## src/rtl/params_pkg.sv

```systemverilog
// Shared types for the AXI4-Lite to APB bridge: AXI response codes and FSM states.
package params_pkg;

    typedef logic [1:0] axi_resp_t;

    localparam axi_resp_t RESP_OKAY   = 2'b00;
    localparam axi_resp_t RESP_SLVERR = 2'b10;

    typedef enum logic [1:0] {IDLE, SETUP, ACCESS, RESP} bridge_state_t;

endpackage

```

## src/rtl/apb_if.sv

```systemverilog
// APB peripheral bus bundle; the bridge drives it through the master modport.
interface apb_if #(
    parameter int ADDR_WIDTH = 16,
    parameter int DATA_WIDTH = 32
);
    logic                  psel;
    logic                  penable;
    logic                  pwrite;
    logic [ADDR_WIDTH-1:0] paddr;
    logic [DATA_WIDTH-1:0] pwdata;
    logic [DATA_WIDTH-1:0] prdata;
    logic                  pready;

    modport master (output psel, penable, pwrite, paddr, pwdata, input prdata, pready);
    modport slave  (input psel, penable, pwrite, paddr, pwdata, output prdata, pready);
endinterface

```

## src/rtl/axil_apb_bridge.sv

```systemverilog
// AXI4-Lite slave to APB master bridge: one transaction at a time, round-robin
// read/write arbitration, and a wait-state timeout that reports SLVERR.
module axil_apb_bridge
    import params_pkg::*;
#(
    parameter int ADDR_WIDTH     = 16,
    parameter int DATA_WIDTH     = 32,
    parameter int TIMEOUT_CYCLES = 255
) (
    input  logic                    clk,
    input  logic                    reset_n,
    input  logic [31:0]             s_axil_awaddr,
    input  logic                    s_axil_awvalid,
    output logic                    s_axil_awready,
    input  logic [DATA_WIDTH-1:0]   s_axil_wdata,
    input  logic [DATA_WIDTH/8-1:0] s_axil_wstrb,
    input  logic                    s_axil_wvalid,
    output logic                    s_axil_wready,
    output logic [1:0]              s_axil_bresp,
    output logic                    s_axil_bvalid,
    input  logic                    s_axil_bready,
    input  logic [31:0]             s_axil_araddr,
    input  logic                    s_axil_arvalid,
    output logic                    s_axil_arready,
    output logic [DATA_WIDTH-1:0]   s_axil_rdata,
    output logic [1:0]              s_axil_rresp,
    output logic                    s_axil_rvalid,
    input  logic                    s_axil_rready,
    apb_if.master                   apb
);

    localparam int CNT_W = (TIMEOUT_CYCLES > 0) ? $clog2(TIMEOUT_CYCLES + 1) : 1;
    localparam logic [CNT_W-1:0] CNT_MAX = CNT_W'(TIMEOUT_CYCLES);

    bridge_state_t    state;
    axi_resp_t        resp;
    logic             prefer_write;
    logic [CNT_W-1:0] wait_cnt;
    logic             write_pending;
    logic             read_pending;
    logic             take_write;
    logic             take_read;
    logic             unused_bits;

    assign write_pending = s_axil_awvalid && s_axil_wvalid;
    assign read_pending  = s_axil_arvalid;

    // Readies are decoded from IDLE so acceptance lands in the same cycle the
    // request is seen; a registered version would cost a cycle per transfer.
    assign take_write = (state == IDLE) && write_pending && (!read_pending || prefer_write);
    assign take_read  = (state == IDLE) && read_pending && !(write_pending && prefer_write);

    assign s_axil_awready = take_write;
    assign s_axil_wready  = take_write;
    assign s_axil_arready = take_read;
    assign s_axil_bresp   = resp;
    assign s_axil_rresp   = resp;

    assign unused_bits = ^{s_axil_wstrb, s_axil_awaddr[31:ADDR_WIDTH], s_axil_araddr[31:ADDR_WIDTH]};

    always_ff @(posedge clk or negedge reset_n) begin
        if (!reset_n) begin
            state         <= IDLE;
            resp          <= RESP_OKAY;
            prefer_write  <= 1'b1;
            wait_cnt      <= '0;
            s_axil_bvalid <= 1'b0;
            s_axil_rvalid <= 1'b0;
            s_axil_rdata  <= '0;
            apb.psel      <= 1'b0;
            apb.penable   <= 1'b0;
            apb.pwrite    <= 1'b0;
            apb.paddr     <= '0;
            apb.pwdata    <= '0;
        end else begin
            case (state)
                IDLE: begin
                    if (take_write) begin
                        apb.paddr    <= s_axil_awaddr[ADDR_WIDTH-1:0];
                        apb.pwdata   <= s_axil_wdata;
                        apb.pwrite   <= 1'b1;
                        apb.psel     <= 1'b1;
                        prefer_write <= 1'b0;
                        state        <= SETUP;
                    end else if (take_read) begin
                        apb.paddr    <= s_axil_araddr[ADDR_WIDTH-1:0];
                        apb.pwrite   <= 1'b0;
                        apb.psel     <= 1'b1;
                        prefer_write <= 1'b1;
                        state        <= SETUP;
                    end
                end
                SETUP: begin
                    apb.penable <= 1'b1;
                    state       <= ACCESS;
                end
                ACCESS: begin
                    if (apb.pready) begin
                        if (!apb.pwrite) s_axil_rdata <= apb.prdata;
                        resp          <= RESP_OKAY;
                        apb.psel      <= 1'b0;
                        apb.penable   <= 1'b0;
                        s_axil_bvalid <= apb.pwrite;
                        s_axil_rvalid <= !apb.pwrite;
                        state         <= RESP;
                    end else if (TIMEOUT_CYCLES != 0 && wait_cnt == CNT_MAX) begin
                        resp          <= RESP_SLVERR;
                        s_axil_rdata  <= '0;
                        apb.psel      <= 1'b0;
                        apb.penable   <= 1'b0;
                        s_axil_bvalid <= apb.pwrite;
                        s_axil_rvalid <= !apb.pwrite;
                        state         <= RESP;
                    end else if (TIMEOUT_CYCLES != 0) begin
                        wait_cnt <= wait_cnt + 1'b1;
                    end
                end
                RESP: begin
                    if ((s_axil_bvalid && s_axil_bready) || (s_axil_rvalid && s_axil_rready)) begin
                        s_axil_bvalid <= 1'b0;
                        s_axil_rvalid <= 1'b0;
                        wait_cnt      <= '0;
                        state         <= IDLE;
                    end
                end
                default: state <= IDLE;
            endcase
        end
    end

endmodule

```

## src/flat_wrapper.sv

```systemverilog
// flat-port wrapper written by rule: the top's interface ports become plain ports
module axil_apb_bridge_flat import params_pkg::*;
#(
    parameter int ADDR_WIDTH     = 16,
    parameter int DATA_WIDTH     = 32,
    parameter int TIMEOUT_CYCLES = 255
)
  (clk, reset_n, s_axil_awaddr, s_axil_awvalid, s_axil_awready, s_axil_wdata, s_axil_wstrb, s_axil_wvalid, s_axil_wready, s_axil_bresp, s_axil_bvalid, s_axil_bready, s_axil_araddr, s_axil_arvalid, s_axil_arready, s_axil_rdata, s_axil_rresp, s_axil_rvalid, s_axil_rready, apb_psel, apb_penable, apb_pwrite, apb_paddr, apb_pwdata, apb_prdata, apb_pready);
  apb_if #(.ADDR_WIDTH(ADDR_WIDTH), .DATA_WIDTH(DATA_WIDTH)) apb_i ();
  input  logic clk;
  input  logic reset_n;
  input  logic [31:0] s_axil_awaddr;
  input  logic s_axil_awvalid;
  output logic s_axil_awready;
  input  logic [DATA_WIDTH-1:0] s_axil_wdata;
  input  logic [DATA_WIDTH/8-1:0] s_axil_wstrb;
  input  logic s_axil_wvalid;
  output logic s_axil_wready;
  output logic [1:0] s_axil_bresp;
  output logic s_axil_bvalid;
  input  logic s_axil_bready;
  input  logic [31:0] s_axil_araddr;
  input  logic s_axil_arvalid;
  output logic s_axil_arready;
  output logic [DATA_WIDTH-1:0] s_axil_rdata;
  output logic [1:0] s_axil_rresp;
  output logic s_axil_rvalid;
  input  logic s_axil_rready;
  output wire logic [$bits(apb_i.psel)-1:0] apb_psel;
  output wire logic [$bits(apb_i.penable)-1:0] apb_penable;
  output wire logic [$bits(apb_i.pwrite)-1:0] apb_pwrite;
  output wire logic [$bits(apb_i.paddr)-1:0] apb_paddr;
  output wire logic [$bits(apb_i.pwdata)-1:0] apb_pwdata;
  input wire logic [$bits(apb_i.prdata)-1:0] apb_prdata;
  input wire logic [$bits(apb_i.pready)-1:0] apb_pready;
  assign apb_psel = apb_i.psel;
  assign apb_penable = apb_i.penable;
  assign apb_pwrite = apb_i.pwrite;
  assign apb_paddr = apb_i.paddr;
  assign apb_pwdata = apb_i.pwdata;
  assign apb_i.prdata = apb_prdata;
  assign apb_i.pready = apb_pready;
  axil_apb_bridge #(.ADDR_WIDTH(ADDR_WIDTH), .DATA_WIDTH(DATA_WIDTH), .TIMEOUT_CYCLES(TIMEOUT_CYCLES)) u_core (.clk(clk), .reset_n(reset_n), .s_axil_awaddr(s_axil_awaddr), .s_axil_awvalid(s_axil_awvalid), .s_axil_awready(s_axil_awready), .s_axil_wdata(s_axil_wdata), .s_axil_wstrb(s_axil_wstrb), .s_axil_wvalid(s_axil_wvalid), .s_axil_wready(s_axil_wready), .s_axil_bresp(s_axil_bresp), .s_axil_bvalid(s_axil_bvalid), .s_axil_bready(s_axil_bready), .s_axil_araddr(s_axil_araddr), .s_axil_arvalid(s_axil_arvalid), .s_axil_arready(s_axil_arready), .s_axil_rdata(s_axil_rdata), .s_axil_rresp(s_axil_rresp), .s_axil_rvalid(s_axil_rvalid), .s_axil_rready(s_axil_rready), .apb(apb_i));
endmodule
```

## config.mk

```make
export PLATFORM = ihp-sg13g2
export DESIGN_NAME = axil_apb_bridge_flat
export DESIGN_NICKNAME = d
export VERILOG_FILES = /design/src/rtl/params_pkg.sv /design/src/rtl/apb_if.sv /design/src/rtl/axil_apb_bridge.sv /design/src/flat_wrapper.sv
export SDC_FILE = /design/constraint.sdc
export NUM_CORES = 1
export LEC_CHECK = 0
export BUFFER_PORTS_ARGS = -buffer_cell sg13g2_buf_2
export CAP_MARGIN = 20
export CORE_MARGIN = 20
export CORE_UTILIZATION = 40
export DETAILED_ROUTE_END_ITERATION = 10
export PLACE_DENSITY = 0.71
export SYNTH_ARGS = -nofsm -noshare
export SYNTH_HDL_FRONTEND = slang
export SYNTH_SLANG_ARGS = --single-unit
```

## constraint.sdc

```tcl
create_clock -name clk -period 1.45 [get_ports clk]
set_input_delay 0 -clock clk [delete_from_list [all_inputs] [get_ports clk]]
set_output_delay 0 -clock clk [all_outputs]
set_load 0.01 [all_outputs]
```

==> results.toml, run 1 <==
[outcome]
status = "complete, but fails checks"
violations = "max-fanout violations"

[final_layout]
fin_util_pct = 63.4
drive_above_1_share_pct = 31.9
final_cell_mix = "buf_2, dlygate4sd3_1, dfrbpq_1"
fillers = 846
syn_to_final_growth_pct = 51.0
final_common_cell = "buf_2"
nets = 805
insertedDiodeCount = 0

[floorplanning]
boundaryPins = 232
coreArea_sq_mm = 0.0183
die_w_um = 179
tapCellCount = 0
dieArea_sq_mm = 0.0319
rows = 35
fp.dieH_um = 179
initial_core_util_pct = 42.0

[pwr]
ir_drop_uv = 13300
p_leak_nw = 529
power_mw = 10.4
p_per_area_mw_per_mm2 = 898

[clock_tree]
ctsRootBufferMaster = "buf_4"
clock_sinks = 97
clockBufferDepth = 2
clk_pin_slew_worst_paths_ns = 0.04
cts_made_buffers = 17
cts_tree = "built"
htree_levels = 4
insertion_delay_ns = 0.33

[worst_setup_path]
slowest_stage = "dfrbpq_1"
cpMostUsedCell = "buf_1"
crit_path_start = "u_core.wait_cnt[2]$_DFFE_PN0P_"
path_cells = "nand4_1 > buf_1 > buf_1 > or3_1 > a21oi_1 > a21o_1"
worstPathRequired_ns = 1.66
r2r-start = "u_core.wait_cnt[2]$_DFFE_PN0P_"
cp-start-kind = "register"
cp.arrival_ns = 1.54
criticalPathCategory = "register to register"
cp-end-kind = "register"
max_stage_delay_ns = 0.22
crit_fanout = 8

[global_routing]
track_usage_pct = 8.42
grt_pass1_wl_mm = 29.5
grt_overflow_total = 0
antenna_found_initial = 0
grt_pass1_vias = 3946
grt_max_degree = 17

[timing]
drv_fanout = 1
hold_ws_ns = 0.0273
fmaxAchievable_mhz = 750
fin_ws_ns = 0.116
fin_skew_ns = 0.00399
slew_headroom_pct = 85.3
drv_slew = 0
period_minus_slack_ns = 1.33
min_period_over_period_pct = 92.0
worst_pin_slew_ns = 0.368
finalSetupViolCount = 0
timing_hold_violations_final = 0

[synthesis]
synth.top_cell.area_share_pct = 61.9
ys_seq_elements = 97
synth_comb_area_leader = "multiplexers"
synth-simple-area-share_pct = 9.60
synthXorXnorAreaFrac_pct = 0
ys_seq_area_share_pct = 61.9
syn_area_per_cell_sq_um = 23.4
synth_compound_area_share_pct = 8.44
synth_area_sq_mm = 0.00768
synth_warnings = 1
syn_inst = 328
synthMuxAreaShare_pct = 15.8
synth.area.top_cells = "dfrbpq_1, mux2_1, a21o_1"
synth_top_area_cell = "dfrbpq_1"
ys_types = 26

[detailed_routing]
wl_mm = 20.5
vias = 3731
drt_first_pass_iters = 6
wire_per_inst_um = 30.3
drtIter0Drc = 196
ant_nets = 0
via_per_inst = 5.50
drc_errors = 0

[placement]
routabilityCongestion = 0.578
dpl.hpwl_mm = 14.4
post-place-ws_ns = 0.106
portBuffers = 193

[worst_hold_path]
worstHoldStart = "s_axil_bready"
hold_path_class = "input port to register"

[run]
maxCapViolations = 0
[power breakdown]
part / switching [mW] / total, mW / internal, mW
sequential: 0.474 / 5.84 / 5.36
combinational: 1.32 / 3.02 / 1.70
clock: 0.692 / 1.56 / 0.863
total: 2.49 / 10.4 / 7.93
[routing by layer]
layer	routed length (um)	up-vias	global-route usage, %	part of all wire [%]
Metal5	0	-	0	0
Metal4	387	0	0.172	1.9
Metal3	9190	53	13.2	45
Metal2	11000	1777	21.3	53
Metal1	-	1901	-	-
[cell type report]
class                           count  area [sq um]  share of cell area [%]
Clock buffer                       17           392                    3.38
Clock inverter                     15          81.6                   0.704
Inverter                            7          39.9                   0.344
Multi-Input combinational cell    201          2600                    22.4
Sequential cell                    97          4750                    41.0
Tie cell                            2          14.5                   0.125
Timing Repair Buffer              339          3710                    32.0
[worst paths after layout]
| kind | to | depth (start not counted) | slack, ns |
|---|---|---|---|
| worst max-delay path | u_core.wait_cnt[3]$_DFFE_PN0P_ | 6 | 0.12 |
| worst min-delay path | u_core.state[0]$_DFFE_PN0P_ | 4 | 0.03 |
| worst max register to register | u_core.wait_cnt[3]$_DFFE_PN0P_ | 6 | 0.12 |
| worst min register to register | u_core.apb.penable$_DFFE_PN0P_ | 2 | 0.28 |
| max in group asynchronous | u_core.apb.pwdata[2]$_DFFE_PN0P_ | 4 | 0.62 |
| min in group asynchronous | u_core.s_axil_rdata[16]$_DFFE_PN0P_ | 2 | 0.30 |
[cell usage after synthesis (all sizes together)]
master / number
dfrbpq: 97
mux2: 67
a21o: 40
and2: 32
buf: 22
nand2: 9
a21oi: 7
inv: 7
nor2b: 7
nand3: 6
nor2: 6
o21ai: 6
nand2b: 5
nand4: 4
nor4: 4
a22oi: 2
or3: 2
or4: 2
nand3b: 1
nor3: 1
tielo: 1
[through the flow]
step | area [sq um] | cells | TNS [ns]
finish | 11600 | 678 | 0
global route | 11600 | 678 | -0.0820
CTS | 11600 | 676 | 0
detailed placement | 9490 | 545 | 0
global placement | 9490 | 545 | 0
floorplan | 7680 | 329 | 0
[registers in the layout (all words and copies together) (netlist names)]
name,cells
u_core.s_axil_bresp,1
u_core.s_axil_rvalid,1
u_core.apb.penable,1
u_core.apb.psel,1
u_core.wait_cnt,8
u_core.prefer_write,1
u_core.s_axil_bvalid,1
u_core.apb.pwdata,32
u_core.apb.pwrite,1
u_core.s_axil_rdata,32
u_core.state,2
u_core.apb.paddr,16
[kinds of logic after synthesis]
group / after synthesis
simple gates: 79
flops: 97
buf+inv: 29
compound gates: 55
other cells: 1
mux: 67
[worst max-delay path: cells and delay by family, from the launching register on]
| family | cells | cell delay (ns) |
|---|---|---|
| and+or+nand+nor | 2 | 0.35 |
| AOI/OAI and AO/OA | 2 | 0.40 |
| buffers and inverters | 2 | 0.25 |
| DFF | 1 | 0.22 |
[what timing repair did]
item                       in CTS  in global routing
hold buffers                   99                  0
hold endpoints to repair       90                  0
resized for setup               0                  1
setup endpoints to repair       0                  8
setup buffers                   0                  2
No activity file was read; power rests on OpenSTA's default activity.
==> run 2, diff against run 1 <==
- clock period: 1.45 -> 1.7 ns (I/O delays scaled with it)
==> run 2 against run 1 <==
- the run still ends with max-fanout violations unresolved
- utilization fell by 0.15 points
- design area fell by 0.23%
- first-iteration DRC count fell by 19%
- global-route usage rose by 0.22 points
- critical path depth did not move
- maximum frequency fell by 15%
- wire length rose by 1.0%
- clock skew rose by 0.00053 ns
- via count fell by 0.21%
- critical endpoint is now u_core.apb.paddr[14]$_DFFE_PN0P_
- largest cell class unchanged
- largest power group unchanged
==> results.toml, run 2 (synthesis results as in run 1) <==
[global_routing]
antenna_found_initial = 0
grt_max_degree = 17
grt_overflow_total = 0
grt_pass1_vias = 3904
track_usage_pct = 8.64
grt_pass1_wl_mm = 30.3

[placement]
post-place-ws_ns = 0.361
portBuffers = 193
routabilityCongestion = 0.576
dpl.hpwl_mm = 14.5

[pwr]
switching_share_pct = 23.7
pwr-share-clk_pct = 14.6
intPower_mw = 6.96
p_per_area_mw_per_mm2 = 789
seqPwrFrac_pct = 54.6
combPwrFrac_pct = 30.8
power.switching_mw = 2.17
ir_drop_uv = 11000
p_leak_nw = 534

[worst_hold_path]
hold_path_class = "input port to register"

[final_layout]
fin_util_pct = 63.2
drive_above_1_share_pct = 32.2
final_common_cell = "buf_2"
final_cell_mix = "buf_2, dlygate4sd3_1, dfrbpq_1"
reg_top3 = "u_core.apb.pwdata x32, u_core.s_axil_rdata x32, u_core.apb.paddr x16"
nets = 801
insertedDiodeCount = 0
syn_to_final_growth_pct = 50.7

[timing]
rsz0062_at_grt = "false"
finalSetupViolCount = 0
fin_ws_ns = 0.123
min_period_over_period_pct = 92.8
timing_hold_violations_final = 0
slew_headroom_pct = 83.7
tns_ns = 0
period_minus_slack_ns = 1.58
drv_fanout = 1
drv_slew = 0
fin_skew_ns = 0.00452
fmaxAchievable_mhz = 634
hold_ws_ns = 0.0151
worst_pin_slew_ns = 0.410

[worst_setup_path]
cp-start-kind = "register"
cp-end-kind = "register"
criticalPathCategory = "register to register"
crit_fanout = 8
worstPathRequired_ns = 1.91
cp.arrival_ns = 1.79

[clock_tree]
clockBufferDepth = 2
post-cts-setup-buffer-count = 0
cts_tree = "built"
clock_sinks = 97
cts_made_buffers = 17
insertion_delay_ns = 0.34
clk_pin_slew_worst_paths_ns = 0.04
ctsRootBufferMaster = "buf_4"
htree_levels = 4

[floorplanning]
boundaryPins = 232
initial_core_util_pct = 42.0
fp.dieH_um = 179
coreArea_sq_mm = 0.0183
rows = 35
dieArea_sq_mm = 0.0319
die_w_um = 179
tapCellCount = 0

[detailed_routing]
wl_mm = 20.8
drt_first_pass_iters = 4
wire_per_inst_um = 30.8
ant_nets = 0
vias = 3723
drc_errors = 0
via_per_inst = 5.52
drtIter0Drc = 159

[outcome]
violations = "max-fanout violations"
status = "complete, but fails checks"

[run]
maxCapViolations = 0
[run 2: cell count changes in the layout (fill, tap and decap cells not counted), sizes merged]
| cell | change |
|---|---|
| buf | -4 |
[run 2: power by group through the flow]
stage          clock (mW)  sequential [mW]  combinational (mW)
2_1_floorplan           0             5.11                1.14
3_3_place_gp            0             4.96                2.36
3_5_place_dp            0             5.00                2.42
6_report             1.33             4.98                2.81
4_1_cts              1.36             4.97                2.79
5_1_grt              1.45             5.07                3.04
[run 2: layout make-up]
type	count	area [sq um]
clock buffers	17	392
multi-input cells	201	2600
fillers	839	6720
tie cells	2	14.5
flip-flops and latches	97	4750
clock inverters	15	81.6
inverters	7	39.9
repair buffers	335	3690
[run 2: critical path, stage by stage (launching register included)]
cell,delay [ns]
dfrbpq_1,0.23
nor2_2,0.13
nand3_1,0.19
buf_1,0.23
mux2_1,0.17
mux2_1,0.12
dlygate4sd3_1,0.38
[run 2: timing repair]
item                                    CTS  global route
endpoints found under the setup margin    0             5
gates resized for setup                   0             2
hold endpoints to repair                 86             0
hold buffers                             99             0
[run 2: layer usage]
| layer | global-route usage (%) | wire, um | vias to the layer above |
|---|---|---|---|
| Metal1 | - | - | 1897 |
| Metal3 | 13.0 | 9050 | 63 |
| Metal4 | 0.215 | 394 | 0 |
| Metal2 | 22.4 | 11300 | 1763 |
| Metal5 | 0 | 0 | - |
[run 2: path summary, 6_finish.rpt]
path,start,to,slack (ns),depth (start not counted)
worst max-delay path,u_core.state[1]$_DFFE_PN0P_,u_core.apb.paddr[14]$_DFFE_PN0P_,0.12,6
worst min-delay path,s_axil_bready,u_core.state[0]$_DFFE_PN0P_,0.02,4
worst max register to register,u_core.state[1]$_DFFE_PN0P_,u_core.apb.paddr[14]$_DFFE_PN0P_,0.12,6
worst min register to register,u_core.apb.penable$_DFFE_PN0P_,u_core.apb.penable$_DFFE_PN0P_,0.30,2
max in group asynchronous,reset_n,u_core.apb.pwdata[6]$_DFFE_PN0P_,0.86,4
min in group asynchronous,reset_n,u_core.s_axil_rdata[14]$_DFFE_PN0P_,0.29,2
[run 2: metrics by stage]
| stage | power [mW] | instance area (sq um) | instances |
|---|---|---|---|
| floorplan | 6.25 | 7680 | 329 |
| global placement | 7.33 | 9470 | 543 |
| detailed placement | 7.42 | 9470 | 543 |
| CTS | 9.12 | 11600 | 674 |
| global route | 9.56 | 11600 | 674 |
| finish | 9.12 | 11600 | 674 |
